`config.mk`:
```
export PLATFORM = ihp-sg13g2
export DESIGN_NAME = pipeline_hazard_ctrl_flat
export DESIGN_NICKNAME = d
export VERILOG_FILES = /design/src/rtl/pipeline_hazard_ctrl_if.sv /design/src/rtl/pipeline_hazard_ctrl.sv /design/src/flat_wrapper.sv
export SDC_FILE = /design/constraint.sdc
export NUM_CORES = 1
export LEC_CHECK = 0
export BUFFER_PORTS_ARGS = -buffer_cell sg13g2_buf_1
export CAP_MARGIN = 20
export CORE_ASPECT_RATIO = 1.4
export CORE_UTILIZATION = 33
export CTS_CLUSTER_SIZE = 5
export DETAILED_ROUTE_END_ITERATION = 12
export GPL_TIMING_DRIVEN = 0
export PLACE_DENSITY = 0.55
export SYNTH_ARGS = -nofsm -noshare
export SYNTH_HDL_FRONTEND = slang
export SYNTH_SLANG_ARGS = --single-unit
```
`constraint.sdc`:
```
create_clock -name clk -period 1.3 [get_ports clk]
set_input_delay 0.325 -clock clk [delete_from_list [all_inputs] [get_ports clk]]
set_output_delay 0.325 -clock clk [all_outputs]
set_load 0.02 [all_outputs]
```
`src/rtl/pipeline_hazard_ctrl_if.sv`:
```
// Pipeline sequencing bus: hazard-detection inputs from the stage registers,
// stage enable/flush controls, data-memory handshake and status/counters.
`timescale 1ns/1ps

interface pipeline_hazard_ctrl_if #(
  parameter int CNT_W = 16
);
  // Observed pipeline state
  logic [4:0]       ifid_rs1;
  logic [4:0]       ifid_rs2;
  logic             idex_mem_read;
  logic [4:0]       idex_rd;
  logic             exmem_branch;
  logic             exmem_zero;
  logic             exmem_mem_read;
  logic             exmem_mem_write;
  logic             dmem_ready;

  // Sequencing controls
  logic             dmem_req;
  logic             pc_en;
  logic             pc_sel_branch;
  logic             ifid_en;
  logic             idex_en;
  logic             exmem_en;
  logic             memwb_en;
  logic             ifid_flush;
  logic             idex_flush;
  logic             exmem_flush;
  logic             memwb_flush;

  // Status and performance counters
  logic             mem_err;
  logic [CNT_W-1:0] stall_cnt;
  logic [CNT_W-1:0] flush_cnt;

  // Datapath side: presents pipeline state, consumes controls
  modport master (
    output ifid_rs1, ifid_rs2, idex_mem_read, idex_rd,
           exmem_branch, exmem_zero, exmem_mem_read, exmem_mem_write, dmem_ready,
    input  dmem_req, pc_en, pc_sel_branch,
           ifid_en, idex_en, exmem_en, memwb_en,
           ifid_flush, idex_flush, exmem_flush, memwb_flush,
           mem_err, stall_cnt, flush_cnt
  );

  // Controller side
  modport slave (
    input  ifid_rs1, ifid_rs2, idex_mem_read, idex_rd,
           exmem_branch, exmem_zero, exmem_mem_read, exmem_mem_write, dmem_ready,
    output dmem_req, pc_en, pc_sel_branch,
           ifid_en, idex_en, exmem_en, memwb_en,
           ifid_flush, idex_flush, exmem_flush, memwb_flush,
           mem_err, stall_cnt, flush_cnt
  );
endinterface

```
`src/rtl/pipeline_hazard_ctrl.sv`:
```
// Hazard/sequencing controller for a 5-stage pipeline.
// Produces per-stage enable and flush controls for load-use stalls and
// branches resolved in MEM, runs the data-memory req/ready handshake with a
// timeout that halts the pipeline, and keeps saturating stall/flush counters.
// Controls are combinational from state + inputs; state and counters are registered.
`timescale 1ns/1ps

module pipeline_hazard_ctrl #(
  parameter int TIMEOUT = 16,
  parameter int TO_W    = 5,
  parameter int CNT_W   = 16
) (
  input logic                   clk,
  input logic                   rst,   // synchronous, active-low
  pipeline_hazard_ctrl_if.slave pipe
);

  typedef enum logic [1:0] {
    RUN      = 2'd0,
    MEM_WAIT = 2'd1,
    HALT     = 2'd2
  } state_t;

  state_t           state, state_nxt;
  logic [TO_W-1:0]  wait_cnt, wait_nxt;
  logic             mem_err_q, err_set;
  logic [CNT_W-1:0] stall_q, flush_q;
  logic             flush_inc;

  logic mem_op, branch_taken, load_use;

  logic dmem_req, pc_en, pc_sel_branch;
  logic ifid_en, idex_en, exmem_en, memwb_en;
  logic ifid_flush, idex_flush, exmem_flush, memwb_flush;

  assign mem_op       = pipe.exmem_mem_read | pipe.exmem_mem_write;
  assign branch_taken = pipe.exmem_branch & pipe.exmem_zero;
  // x0 is hardwired to zero, so a load targeting it never creates a hazard
  assign load_use     = pipe.idex_mem_read && (pipe.idex_rd != 5'd0) &&
                        ((pipe.idex_rd == pipe.ifid_rs1) || (pipe.idex_rd == pipe.ifid_rs2));

  // Control decode and next-state selection; reset forces default controls
  always_comb begin
    // NOTE: every signal gets a default before any branch so no path infers a latch.
    dmem_req      = 1'b0;
    pc_en         = 1'b1;
    pc_sel_branch = 1'b0;
    ifid_en       = 1'b1;
    idex_en       = 1'b1;
    exmem_en      = 1'b1;
    memwb_en      = 1'b1;
    ifid_flush    = 1'b0;
    idex_flush    = 1'b0;
    exmem_flush   = 1'b0;
    memwb_flush   = 1'b0;
    state_nxt     = state;
    wait_nxt      = wait_cnt;
    err_set       = 1'b0;
    flush_inc     = 1'b0;

    if (rst) begin
      case (state)
        RUN: begin
          if (mem_op) begin
            // A memory op masks any branch in EX/MEM (illegal combination)
            dmem_req = 1'b1;
            if (!pipe.dmem_ready) begin
              pc_en       = 1'b0;
              ifid_en     = 1'b0;
              idex_en     = 1'b0;
              exmem_en    = 1'b0;
              memwb_flush = 1'b1;
              state_nxt   = MEM_WAIT;
              wait_nxt    = TO_W'(1);
            end
          end else if (branch_taken) begin
            pc_sel_branch = 1'b1;
            ifid_flush    = 1'b1;
            idex_flush    = 1'b1;
            exmem_flush   = 1'b1;
            flush_inc     = 1'b1;
          end else if (load_use) begin
            // The bubble clears the load from ID/EX, so the stall lasts one cycle
            pc_en      = 1'b0;
            ifid_en    = 1'b0;
            idex_flush = 1'b1;
          end
        end

        MEM_WAIT: begin
          dmem_req = 1'b1;
          if (pipe.dmem_ready) begin
            state_nxt = RUN;
            wait_nxt  = '0;
          end else begin
            pc_en       = 1'b0;
            ifid_en     = 1'b0;
            idex_en     = 1'b0;
            exmem_en    = 1'b0;
            memwb_flush = 1'b1;
            if (wait_cnt == TO_W'(TIMEOUT)) begin
              err_set   = 1'b1;
              state_nxt = HALT;
            end else begin
              wait_nxt = wait_cnt + 1'b1;
            end
          end
        end

        default: begin
          // HALT: freeze everything until reset
          pc_en     = 1'b0;
          ifid_en   = 1'b0;
          idex_en   = 1'b0;
          exmem_en  = 1'b0;
          memwb_en  = 1'b0;
          state_nxt = HALT;
        end
      endcase
    end
  end

  // State, sticky error and saturating performance counters
  always_ff @(posedge clk) begin
    // NOTE: non-blocking assignments for all registered state so every flop samples pre-edge values.
    if (!rst) begin
      state     <= RUN;
      wait_cnt  <= '0;
      mem_err_q <= 1'b0;
      stall_q   <= '0;
      flush_q   <= '0;
    end else begin
      state    <= state_nxt;
      wait_cnt <= wait_nxt;
      if (err_set)
        mem_err_q <= 1'b1;
      if (!pc_en && (stall_q != '1))
        stall_q <= stall_q + 1'b1;
      if (flush_inc && (flush_q != '1))
        flush_q <= flush_q + 1'b1;
    end
  end

  assign pipe.dmem_req      = dmem_req;
  assign pipe.pc_en         = pc_en;
  assign pipe.pc_sel_branch = pc_sel_branch;
  assign pipe.ifid_en       = ifid_en;
  assign pipe.idex_en       = idex_en;
  assign pipe.exmem_en      = exmem_en;
  assign pipe.memwb_en      = memwb_en;
  assign pipe.ifid_flush    = ifid_flush;
  assign pipe.idex_flush    = idex_flush;
  assign pipe.exmem_flush   = exmem_flush;
  assign pipe.memwb_flush   = memwb_flush;
  assign pipe.mem_err       = mem_err_q;
  assign pipe.stall_cnt     = stall_q;
  assign pipe.flush_cnt     = flush_q;

endmodule

```
`src/flat_wrapper.sv`:
```
// flat-port wrapper written by rule: the top's interface ports become plain ports
module pipeline_hazard_ctrl_flat 
#(
  parameter int TIMEOUT = 16,
  parameter int TO_W    = 5,
  parameter int CNT_W   = 16
)
  (clk, rst, pipe_ifid_rs1, pipe_ifid_rs2, pipe_idex_mem_read, pipe_idex_rd, pipe_exmem_branch, pipe_exmem_zero, pipe_exmem_mem_read, pipe_exmem_mem_write, pipe_dmem_ready, pipe_dmem_req, pipe_pc_en, pipe_pc_sel_branch, pipe_ifid_en, pipe_idex_en, pipe_exmem_en, pipe_memwb_en, pipe_ifid_flush, pipe_idex_flush, pipe_exmem_flush, pipe_memwb_flush, pipe_mem_err, pipe_stall_cnt, pipe_flush_cnt);
  pipeline_hazard_ctrl_if #(.CNT_W(CNT_W)) pipe_i ();
  input logic clk;
  input logic rst;
  input wire logic [$bits(pipe_i.ifid_rs1)-1:0] pipe_ifid_rs1;
  input wire logic [$bits(pipe_i.ifid_rs2)-1:0] pipe_ifid_rs2;
  input wire logic [$bits(pipe_i.idex_mem_read)-1:0] pipe_idex_mem_read;
  input wire logic [$bits(pipe_i.idex_rd)-1:0] pipe_idex_rd;
  input wire logic [$bits(pipe_i.exmem_branch)-1:0] pipe_exmem_branch;
  input wire logic [$bits(pipe_i.exmem_zero)-1:0] pipe_exmem_zero;
  input wire logic [$bits(pipe_i.exmem_mem_read)-1:0] pipe_exmem_mem_read;
  input wire logic [$bits(pipe_i.exmem_mem_write)-1:0] pipe_exmem_mem_write;
  input wire logic [$bits(pipe_i.dmem_ready)-1:0] pipe_dmem_ready;
  output wire logic [$bits(pipe_i.dmem_req)-1:0] pipe_dmem_req;
  output wire logic [$bits(pipe_i.pc_en)-1:0] pipe_pc_en;
  output wire logic [$bits(pipe_i.pc_sel_branch)-1:0] pipe_pc_sel_branch;
  output wire logic [$bits(pipe_i.ifid_en)-1:0] pipe_ifid_en;
  output wire logic [$bits(pipe_i.idex_en)-1:0] pipe_idex_en;
  output wire logic [$bits(pipe_i.exmem_en)-1:0] pipe_exmem_en;
  output wire logic [$bits(pipe_i.memwb_en)-1:0] pipe_memwb_en;
  output wire logic [$bits(pipe_i.ifid_flush)-1:0] pipe_ifid_flush;
  output wire logic [$bits(pipe_i.idex_flush)-1:0] pipe_idex_flush;
  output wire logic [$bits(pipe_i.exmem_flush)-1:0] pipe_exmem_flush;
  output wire logic [$bits(pipe_i.memwb_flush)-1:0] pipe_memwb_flush;
  output wire logic [$bits(pipe_i.mem_err)-1:0] pipe_mem_err;
  output wire logic [$bits(pipe_i.stall_cnt)-1:0] pipe_stall_cnt;
  output wire logic [$bits(pipe_i.flush_cnt)-1:0] pipe_flush_cnt;
  assign pipe_i.ifid_rs1 = pipe_ifid_rs1;
  assign pipe_i.ifid_rs2 = pipe_ifid_rs2;
  assign pipe_i.idex_mem_read = pipe_idex_mem_read;
  assign pipe_i.idex_rd = pipe_idex_rd;
  assign pipe_i.exmem_branch = pipe_exmem_branch;
  assign pipe_i.exmem_zero = pipe_exmem_zero;
  assign pipe_i.exmem_mem_read = pipe_exmem_mem_read;
  assign pipe_i.exmem_mem_write = pipe_exmem_mem_write;
  assign pipe_i.dmem_ready = pipe_dmem_ready;
  assign pipe_dmem_req = pipe_i.dmem_req;
  assign pipe_pc_en = pipe_i.pc_en;
  assign pipe_pc_sel_branch = pipe_i.pc_sel_branch;
  assign pipe_ifid_en = pipe_i.ifid_en;
  assign pipe_idex_en = pipe_i.idex_en;
  assign pipe_exmem_en = pipe_i.exmem_en;
  assign pipe_memwb_en = pipe_i.memwb_en;
  assign pipe_ifid_flush = pipe_i.ifid_flush;
  assign pipe_idex_flush = pipe_i.idex_flush;
  assign pipe_exmem_flush = pipe_i.exmem_flush;
  assign pipe_memwb_flush = pipe_i.memwb_flush;
  assign pipe_mem_err = pipe_i.mem_err;
  assign pipe_stall_cnt = pipe_i.stall_cnt;
  assign pipe_flush_cnt = pipe_i.flush_cnt;
  pipeline_hazard_ctrl #(.TIMEOUT(TIMEOUT), .TO_W(TO_W), .CNT_W(CNT_W)) u_core (.clk(clk), .rst(rst), .pipe(pipe_i));
endmodule
```
==> flow_metrics.env, run 1 <==
export IMPL_routabilityCongestion=0.504
export IMPL_worstReg2RegEnd="u_core.pipe.stall_cnt[15]$_SDFFE_PN0P_"
export IMPL_ys_warn_count=1
export IMPL_status="finished, violations left"
export IMPL_port_buffers=66
export IMPL_rsz0062_at_grt="true"
export IMPL_hold_violations=0
export IMPL_finalSetupViolations=15
export IMPL_power_mw=2.44
export IMPL_synth_cells=286
export IMPL_io_pins=67
export IMPL_hold_depth=1
export IMPL_whs_endpoint="u_core.pipe.stall_cnt[7]$_SDFFE_PN0P_"
export IMPL_critical_path_class="in2out"
export IMPL_rows=35
export IMPL_grt_usage_pct=6.07
export IMPL_drt_first_pass_iters=4
export IMPL_cts_tree="built"
export IMPL_hold_path_class="reg2reg"
export IMPL_r2r_cells=9
export IMPL_design_area_mm2=0.00607
export IMPL_cp_max_fo=7
export IMPL_hpwlAfterDp_um=7050
export IMPL_synth_avg_cell_area_um2=15.2
export IMPL_clockBufferDepth=2
export IMPL_die_w_um=132
export IMPL_ant_nets=0
export IMPL_syn_to_final_growth_pct=39.4
export IMPL_dp_slack_ns=-0.704
export IMPL_worst_slack_ns=-0.321
export IMPL_tap_cells=0
export IMPL_vias_per_cell=5.19
export IMPL_r2r_slack_ns=-0.07
export IMPL_cts_sinks=40
export IMPL_final_layout_size_suffix_gt1_share_pct=19.7
export IMPL_antenna_found_initial=0
export IMPL_dieArea_mm2=0.0226
export IMPL_die_h_um=171
export IMPL_clk_latency_ns=0.23
export IMPL_coreArea_mm2=0.0128
export IMPL_drv_slew=0
export IMPL_grt_max_degree=9
export IMPL_fin_crit_ns=1.62
export IMPL_skew_ns=0.00284
export IMPL_grt_pass1_vias=2352
export IMPL_synth_seq_area_share_pct=45.0
export IMPL_critPathLaunchType="input port"
export IMPL_synth_cell_types=33
export IMPL_root_buffer="buf_4"
export IMPL_drc_errors=0
export IMPL_fin_crit_sh_pct=125
export IMPL_drt_initial_drc_count=110
export IMPL_htreeDepth=3
export IMPL_max_cap_violations=0
export IMPL_clkTransAtPathRegs_ns=0.04
export IMPL_ys_ff_latch=40
export IMPL_rr_startpoint="u_core.state[1]$_SDFFE_PN0P_"
export IMPL_hold_start="u_core.pipe.stall_cnt[7]$_SDFFE_PN0P_"
export IMPL_required_ns=0.98
export IMPL_violations="setup timing"
export IMPL_worstPathArrival_ns=1.30
export IMPL_grt_pass1_wl_um=15100
export IMPL_nets=461
export IMPL_routedWlPerCell_um=21.8
export IMPL_drv_fanout=0
export IMPL_diodes=0
export IMPL_synthFlopType="dfrbpq_1"
export IMPL_ir_worst_vdd_mv=3.90
export IMPL_cts_buffers_inserted=9
export IMPL_slew_headroom_pct=88.5
export IMPL_syn_cell_area_mm2=0.00436
export IMPL_initial_core_util_pct=34.1
export IMPL_worst_pin_slew_ns=0.288
export IMPL_endpoint_kind="output port"
export IMPL_grt_overflow_total=0
export IMPL_leakage_nw=445
export IMPL_wl_um=9530
export IMPL_dpl_cell_area_mm2=0.00521
export IMPL_power_density_mw_per_mm2=402
export IMPL_vias=2263
export IMPL_fmax_mhz=617
how the worst max path moves through the flow:
stage,start,end,slack (ns),cells after the start
4_1_cts,pipe_ifid_rs1[2],pipe_pc_en,-0.33,10
6_report,pipe_dmem_ready,pipe_pc_en,-0.32,10
2_1_floorplan,pipe_idex_rd[3],pipe_pc_en,-0.12,7
5_1_grt,u_core.state[1]$_SDFFE_PN0P_,pipe_pc_en,-0.41,9
3_5_place_dp,pipe_idex_rd[0],pipe_pc_en,-0.70,10
3_3_place_gp,pipe_idex_rd[3],pipe_pc_en,-0.56,9
cell usage after synthesis (2+ instances only):
library cell	number	area [µm²]
nor3_2	3	49.0
nand4_1	8	87.1
nand3b_1	2	25.4
a21oi_1	8	72.6
buf_2	3	27.2
inv_1	24	131
a22oi_1	2	21.7
nor4_1	4	43.5
and4_1	7	102
xor2_1	15	218
nor3_1	15	136
nand3_1	12	109
nand2_1	26	189
buf_4	2	29.0
nor2b_1	4	36.3
a21o_1	12	152
dfrbpq_1	40	1960
mux2_1	2	36.3
and3_1	5	63.5
and2_1	8	72.6
nor4_2	2	43.5
buf_1	7	50.8
o21ai_1	19	172
nor2_1	33	240
nand2b_1	4	36.3
xnor2_1	10	145
or2_1	3	27.2
layout by cell type, fill, tap and decap left out, types with 10 or more instances in the layout:
master / instances
xor2_1: 15
buf_2: 14
xnor2_1: 10
a21o_1: 12
nor2_1: 31
dfrbpq_1: 29
nand3_1: 12
buf_4: 12
o21ai_1: 19
buf_1: 75
tiehi: 40
dfrbpq_2: 11
nand2_1: 24
buf_8: 21
inv_1: 23
layout make-up:
class	instances	area, µm²
buffer	13	203
fill	785	6690
sequential	40	1980
clock buffer	9	131
multi-input combinational	207	2220
timing repair buffer	103	1110
inverter	24	136
tie	40	290
layer usage:
metal / wire length [µm] / GRT usage, % / vias to the layer above
Metal5: 0 / 0 / -
Metal3: 3600 / 8.04 / 19
Metal4: 181 / 0.275 / 0
Metal2: 5740 / 17.3 / 991
Metal1: - / - / 1253
stage by stage:
stage	instances	TNS [ns]	hold slack (ns)	utilization, %
2_1_floorplan	325	-0.183	0.301	-
3_3_place_gp	391	-7.51	0.310	40.5
3_5_place_dp	397	-11.21	0.307	40.8
4_1_cts	430	-1.84	0.323	46.0
5_1_grt	436	-3.80	0.327	47.6
6_report	436	-1.36	0.311	47.6
flip-flops by register name, summed over array words and instances (netlist names):
name                   flops
u_core.wait_cnt            5
u_core.pipe.flush_cnt     16
u_core.pipe.stall_cnt     16
u_core.state               2
u_core.pipe.mem_err        1
cells by family (layout without fill, tap and decap cells):
group	after synthesis	in the layout	share of synthesized area [%]
compound gates	42	42	9.95
xor+xnor	25	25	8.33
buf+inv	38	149	6.33
flops	40	40	45.0
mux	2	2	0.833
other cells	1	40	0.167
simple gates	138	138	29.4
critical path: stages:
cell	delay [ns]
buf_1	0.12
nand3b_1	0.08
nand4_1	0.11
nand2b_1	0.12
o21ai_1	0.16
buf_2	0.13
buf_8	0.08
inv_4	0.02
buf_8	0.07
buf_16	0.07
report_power, final:
part           total, mW  internal (mW)  switching (mW)
combinational      0.229          0.114           0.115
sequential          1.68           1.68         0.00603
clock              0.532          0.254           0.277
repair_timing:
action / in CTS / in global routing
hold buffers: 0 / 0
setup endpoints to repair: 36 / 42
setup buffers: 28 / 15
pin swaps: 17 / 16
resized for setup: 57 / 28
No activity file was read; power rests on OpenSTA's default activity.
==> run 2: changes to the inputs <==
--- a/config.mk
+++ b/config.mk
@@ -13,6 +13,7 @@
 export DETAILED_ROUTE_END_ITERATION = 12
 export GPL_TIMING_DRIVEN = 0
 export PLACE_DENSITY = 0.55
+export SETUP_SLACK_MARGIN = 0.1
 export SYNTH_ARGS = -nofsm -noshare
 export SYNTH_HDL_FRONTEND = slang
 export SYNTH_SLANG_ARGS = --single-unit
==> run 2 against run 1 <==
  * The flow still finishes with violations (setup timing)
  * Utilization rose by 5.3 points
  * Sequential share of layout area decreased by 3.3 points
  * Via count is 4.7% higher
  * Total power grew 5.8%
  * Routed wire length up 5.4%
  * Sequential cell count did not move
  * Global-route usage hardly changed
  * Die area unchanged
  * Non-clock buffer count up 24
  * Final area grew 11%
  * Sequential power about the same
  * Critical path type unchanged
  * Critical endpoint unchanged
==> flow_metrics.env, run 2 (synthesis results as in run 1) <==
export IMPL_rsz0062_at_grt="true"
export IMPL_finalSetupViolations=40
export IMPL_endpoint_kind="output port"
export IMPL_power_density_mw_per_mm2=383
export IMPL_tap_cells=0
export IMPL_syn_to_final_growth_pct=55.0
export IMPL_nets=485
export IMPL_port_buffers=66
export IMPL_final_cell_mix="buf_1 (85), tiehi (40), buf_8 (36)"
export IMPL_cts_sinks=40
export IMPL_grt_pass1_vias=2292
export IMPL_required_ns=0.98
export IMPL_grt_pass1_wl_um=15200
export IMPL_routabilityCongestion=0.478
export IMPL_grt_max_degree=9
export IMPL_ant_nets=0
export IMPL_diodes=0
export IMPL_worstPathArrival_ns=1.37
export IMPL_die_h_um=171
export IMPL_vias_per_cell=5.08
export IMPL_clk_latency_ns=0.22
export IMPL_drt_first_pass_iters=4
export IMPL_hold_violations=0
export IMPL_htreeDepth=3
export IMPL_hold_depth=1
export IMPL_drv_slew=0
export IMPL_fin_crit_sh_pct=130
export IMPL_grt_usage_pct=6.11
export IMPL_design_area_mm2=0.00675
export IMPL_dpl_cell_area_mm2=0.00526
export IMPL_leakage_nw=421
export IMPL_vias=2369
export IMPL_worstReg2RegEnd="u_core.pipe.stall_cnt[5]$_SDFFE_PN0P_"
export IMPL_stdcell_count=466
export IMPL_grt_overflow_total=0
export IMPL_violations="setup timing"
export IMPL_hpwlAfterDp_um=6930
export IMPL_critPathLaunchType="input port"
export IMPL_seqCellArea_mm2=0.00198
export IMPL_clkTransAtPathRegs_ns=0.04
export IMPL_hold_start="u_core.pipe.stall_cnt[3]$_SDFFE_PN0P_"
export IMPL_drc_errors=0
export IMPL_multi_input_area_mm2=0.00228
export IMPL_cts_tree="built"
export IMPL_clockBufferDepth=2
export IMPL_fmax_mhz=592
export IMPL_wl_um=10000
export IMPL_r2r_cells=14
export IMPL_die_w_um=132
export IMPL_final_common_cell="buf_1"
export IMPL_worst_pin_slew_ns=0.268
export IMPL_antenna_found_initial=0
export IMPL_hold_path_class="reg2reg"
export IMPL_dieArea_mm2=0.0226
export IMPL_fin_crit_ns=1.69
export IMPL_status="finished, violations left"
export IMPL_initial_core_util_pct=34.1
export IMPL_routedWlPerCell_um=21.5
export IMPL_fin_util_pct=52.9
export IMPL_cp_max_fo=3
export IMPL_worst_slack_ns=-0.390
export IMPL_fillers=748
export IMPL_whs_endpoint="u_core.pipe.stall_cnt[3]$_SDFFE_PN0P_"
export IMPL_dp_cells=397
export IMPL_drv_fanout=0
export IMPL_coreArea_mm2=0.0128
export IMPL_skew_ns=0.00444
export IMPL_rows=35
export IMPL_io_pins=67
export IMPL_rr_startpoint="u_core.state[1]$_SDFFE_PN0P_"
export IMPL_slew_headroom_pct=89.3
export IMPL_cts_buffers_inserted=9
export IMPL_postCtsHoldBufs=0
export IMPL_max_cap_violations=0
export IMPL_r2r_slack_ns=-0.30
export IMPL_ir_worst_vdd_mv=5.93
export IMPL_final_layout_size_suffix_gt1_share_pct=25.5
export IMPL_critical_path_class="in2out"
export IMPL_drt_initial_drc_count=94
export IMPL_root_buffer="buf_4"
## run 2: worst max path at each step
stage          depth (start not counted)                         start    endpoint
4_1_cts                               11              pipe_ifid_rs1[2]  pipe_pc_en
5_1_grt                               10  u_core.state[1]$_SDFFE_PN0P_  pipe_pc_en
2_1_floorplan                          7               pipe_idex_rd[3]  pipe_pc_en
3_3_place_gp                           9               pipe_idex_rd[3]  pipe_pc_en
6_report                              11               pipe_idex_rd[1]  pipe_pc_en
3_5_place_dp                          10               pipe_idex_rd[3]  pipe_pc_en
## run 2: area by class of cell
cell class / instances / area share, %
inverter: 24 / 2.20
timing repair buffer: 126 / 23.5
clock buffer: 15 / 2.58
sequential: 40 / 29.3
tie: 40 / 4.30
buffer: 14 / 4.35
multi-input combinational: 207 / 33.7
## run 2: worst max-delay path, cell delays in order
cell and delay [ns]:
buf_2 0.08, xor2_1 0.13, nor3_2 0.10, a22oi_1 0.14, o21ai_1 0.14, buf_2 0.13, buf_8 0.09, buf_16 0.07
inv_8 0.03, buf_16 0.07, buf_16 0.07
## run 2: stage by stage
| stage | total power, mW | hold slack [ns] | worst slack, ns | setup TNS, ns |
|---|---|---|---|---|
| global route | 2.69 | 0.309 | -0.462 | -10.13 |
| floorplan | 1.80 | 0.301 | -0.118 | -0.188 |
| CTS | 2.56 | 0.303 | -0.309 | -3.45 |
| finish | 2.59 | 0.296 | -0.390 | -6.14 |
| global placement | 1.86 | 0.286 | -0.564 | -7.36 |
| detailed placement | 1.86 | 0.289 | -0.702 | -10.65 |
## run 2: metal layers
metal	global-route usage, %	vias to the layer above	wire length, µm	share of wire (%)
Metal5	0	-	0	0
Metal4	0.254	0	378	3.8
Metal3	7.57	42	3350	33
Metal2	18.1	1012	6310	63
Metal1	-	1315	-	-
## run 2: what timing repair did
item                                    in CTS  in global routing
endpoints found under the hold margin        0                  0
resized for setup                           93                 32
pin swaps                                   21                 12
endpoints found under the setup margin      43                 48
setup buffers                               38                 16
## run 2: where the power goes
| group | internal (mW) | switching [mW] |
|---|---|---|
| Combinational | 0.173 | 0.131 |
| Sequential | 1.68 | 0.00922 |
| Clock | 0.306 | 0.291 |
==> run 3: changes to the inputs <==
--- a/config.mk
+++ b/config.mk
@@ -5,6 +5,7 @@
 export SDC_FILE = /design/constraint.sdc
 export NUM_CORES = 1
 export LEC_CHECK = 0
+export ABC_AREA = 1
 export BUFFER_PORTS_ARGS = -buffer_cell sg13g2_buf_1
 export CAP_MARGIN = 20
 export CORE_ASPECT_RATIO = 1.4
@@ -12,8 +13,9 @@
 export CTS_CLUSTER_SIZE = 5
 export DETAILED_ROUTE_END_ITERATION = 12
 export GPL_TIMING_DRIVEN = 0
-export PLACE_DENSITY = 0.55
+export PLACE_DENSITY = 0.54
 export SETUP_SLACK_MARGIN = 0.1
+export SKIP_LAST_GASP = 1
 export SYNTH_ARGS = -nofsm -noshare
 export SYNTH_HDL_FRONTEND = slang
 export SYNTH_SLANG_ARGS = --single-unit
==> run 3 against run 2 <==
  * The flow still finishes with violations (setup timing)
  * Via count up 17%
  * Clock power rose by 4.2%
  * Critical endpoint is now u_core.pipe.stall_cnt[6]$_SDFFE_PN0P_
  * Largest power group unchanged
  * First-iteration DRC count is 61% higher
  * Cell count grew 21%
  * Area after synthesis grew 3.7%
==> flow_metrics.env, run 3 <==
export IMPL_die_h_um=173
export IMPL_clockBufferDepth=2
export IMPL_final_common_cell="buf_1"
export IMPL_slowest_delay_ns=0.12
export IMPL_hpwlAfterDp_um=7540
export IMPL_drv_fanout=0
export IMPL_synthFlopType="dfrbpq_1"
export IMPL_synth_common_cells="nand2_1 (51), dfrbpq_1 (40), inv_1 (35)"
export IMPL_drt_first_pass_iters=4
export IMPL_leakage_nw=426
export IMPL_final_layout_size_suffix_gt1_share_pct=27.2
export IMPL_required_ns=1.42
export IMPL_synth_avg_cell_area_um2=14.0
export IMPL_p_switching_mw=0.559
export IMPL_htreeDepth=3
export IMPL_ys_ff_latch=40
export IMPL_ys_warn_count=1
export IMPL_tap_cells=0
export IMPL_critPathSlowestCell="nand3b_1"
export IMPL_fin_util_pct=53.9
export IMPL_yosysMostFrequentCell="nand2_1"
export IMPL_clkTransAtPathRegs_ns=0.05
export IMPL_ant_nets=0
export IMPL_syn_to_final_growth_pct=59.8
export IMPL_power_frac_comb_pct=16.1
export IMPL_fillers=810
export IMPL_worst_pin_slew_ns=0.215
export IMPL_critical_path_cell_chain="buf_16 -> buf_1 -> xor2_1 -> nor2_2 -> nand4_1 -> o21ai_1 -> nand3b_1 -> nand2_2 -> buf_1 -> buf_1 -> buf_1 -> buf_1 -> buf_1 -> buf_1 -> nand2_2 -> buf_8 -> buf_16 -> nand2_2 -> nand2_2 -> nor2_2"
export IMPL_hold_path_class="in2reg"
export IMPL_synth_top_area_cell="dfrbpq_1"
export IMPL_fin_crit_sh_pct=132
export IMPL_io_pins=67
export IMPL_initial_core_util_pct=33.7
export IMPL_fin_crit_ns=1.72
export IMPL_endpoint_kind="flop"
export IMPL_drc_errors=0
export IMPL_diodes=0
export IMPL_p_seq_share_pct=61.7
export IMPL_synthTopCellsByArea="dfrbpq_1 (43%), nand2_1 (8.2%), nor2_1 (5.5%)"
export IMPL_grt_pass1_vias=2694
export IMPL_critical_path_class="in2reg"
export IMPL_cp_max_fo=8
export IMPL_swShare_pct=20.0
export IMPL_finalSetupViolations=40
export IMPL_wl_um=11400
export IMPL_max_cap_violations=0
export IMPL_port_buffers=65
export IMPL_worstPathArrival_ns=1.84
export IMPL_vias=2776
export IMPL_synth_cell_types=26
export IMPL_violations="setup timing"
export IMPL_synth_seq_area_share_pct=43.4
export IMPL_skew_ns=0.00384
export IMPL_cp_common_cell="buf_1"
export IMPL_routedWlPerCell_um=20.2
export IMPL_dieArea_mm2=0.0232
export IMPL_final_cell_mix="buf_1 (164), tiehi (40), nand2_2 (37)"
export IMPL_p_clk_share_pct=22.2
export IMPL_vias_per_cell=4.90
export IMPL_drt_initial_drc_count=151
export IMPL_worst_slack_ns=-0.417
export IMPL_root_buffer="buf_4"
export IMPL_path_buf_inv=10
export IMPL_cts_tree="built"
export IMPL_dp_slack_ns=-0.781
export IMPL_grt_pass1_wl_um=17700
export IMPL_synth_cells=323
export IMPL_fmax_mhz=583
export IMPL_grt_usage_pct=6.88
export IMPL_antenna_found_initial=0
export IMPL_die_w_um=134
export IMPL_nets=585
export IMPL_syn_cell_area_mm2=0.00452
export IMPL_cts_buffers_inserted=9
export IMPL_critPathLaunchType="input port"
export IMPL_synth_top_area_share_pct=43.4
export IMPL_cts_sinks=40
export IMPL_slew_headroom_pct=91.4
export IMPL_crit_family="buffers and inverters"
export IMPL_clk_latency_ns=0.24
export IMPL_coreArea_mm2=0.0134
export IMPL_grt_overflow_total=0
export IMPL_rows=36
export IMPL_hold_violations=0
export IMPL_status="finished, violations left"
export IMPL_grt_max_degree=9
export IMPL_drv_slew=0
export IMPL_ir_worst_vdd_mv=5.75
export IMPL_routabilityCongestion=0.563
export IMPL_power_density_mw_per_mm2=388
export IMPL_internal_power_mw=2.24
export IMPL_postCtsHoldBufs=0
export IMPL_rsz0062_at_grt="true"
-- run 3: cell types whose count changed after synthesis, sizes merged, moves of 5 or more --
cell and change:
and4 -7, nor2 +6, inv +12, nand2 +45
nor4 -6, and3 -5, o21ai -14, a21o -12
nand3 +11, a21oi +26, xor2 -10
-- run 3: power groups by stage --
stage	Combinational (mW)	Sequential [mW]	Clock (mW)
detailed placement	0.306	1.75	0
floorplan	0.203	1.76	0
global route	0.488	1.73	0.701
global placement	0.293	1.75	0
CTS	0.416	1.72	0.641
finish	0.449	1.73	0.622
-- run 3: area by class of cell --
class	instances	area, µm²	area share, %
Clock buffer	15	174	2.41
Buffer	15	316	4.38
Multi-Input combinational cell	231	2360	32.7
Inverter	36	230	3.19
Timing Repair Buffer	189	1870	25.8
Sequential cell	40	1980	27.4
Tie cell	40	290	4.02
-- run 3: worst min-delay path, stage by stage --
cell and delay, ns:
buf_16 0.06, o21ai_1 0.07, nor3_1 0.05
-- run 3: repair_timing --
action	4_1_cts	5_1_grt
pin swaps	25	32
resized for setup	64	39
setup buffers	97	17
setup endpoints to repair	44	46
-- run 3: through the flow --
step / TNS [ns] / hold WS, ns / cell area [µm²] / std cells / power (mW)
3_3_place_gp: -14.13 / 0.292 / 5500 / 427 / 2.04
4_1_cts: -10.67 / 0.295 / 6870 / 549 / 2.78
3_5_place_dp: -20.18 / 0.295 / 5570 / 437 / 2.05
5_1_grt: -15.92 / 0.278 / 7220 / 566 / 2.91
2_1_floorplan: -6.31 / 0.289 / 5030 / 362 / 1.96
6_report: -10.83 / 0.296 / 7220 / 566 / 2.80
-- run 3: kinds of logic (layout without fill, tap and decap cells) --
logic type	count (synthesis)	in the layout	synth area share, %
simple gates	173	173	33.6
flops	40	40	43.4
xor+xnor	18	18	5.79
buf+inv	51	255	8.08
compound gates	40	40	9.00
other cells	1	40	0.161
-- run 3: path summary, 6_finish.rpt --
check | from | endpoint | depth (start not counted) | slack (ns)
max reg2reg | u_core.pipe.stall_cnt[2]$_SDFFE_PN0P_ | u_core.pipe.stall_cnt[7]$_SDFFE_PN0P_ | 18 | -0.41
min reg2reg | u_core.pipe.flush_cnt[6]$_SDFFE_PN0P_ | u_core.pipe.flush_cnt[6]$_SDFFE_PN0P_ | 2 | 0.31
min | rst | u_core.wait_cnt[2]$_SDFFE_PN0P_ | 3 | 0.30
max | pipe_idex_rd[1] | u_core.pipe.stall_cnt[6]$_SDFFE_PN0P_ | 20 | -0.42
-- run 3: layer usage --
metal | track usage (%) | vias to the layer above | wire [µm]
Metal1 | - | 1505 | -
Metal2 | 19.8 | 1205 | 6840
Metal3 | 8.90 | 66 | 4200
Metal4 | 0 | 0 | 393
Metal5 | 0 | - | 0
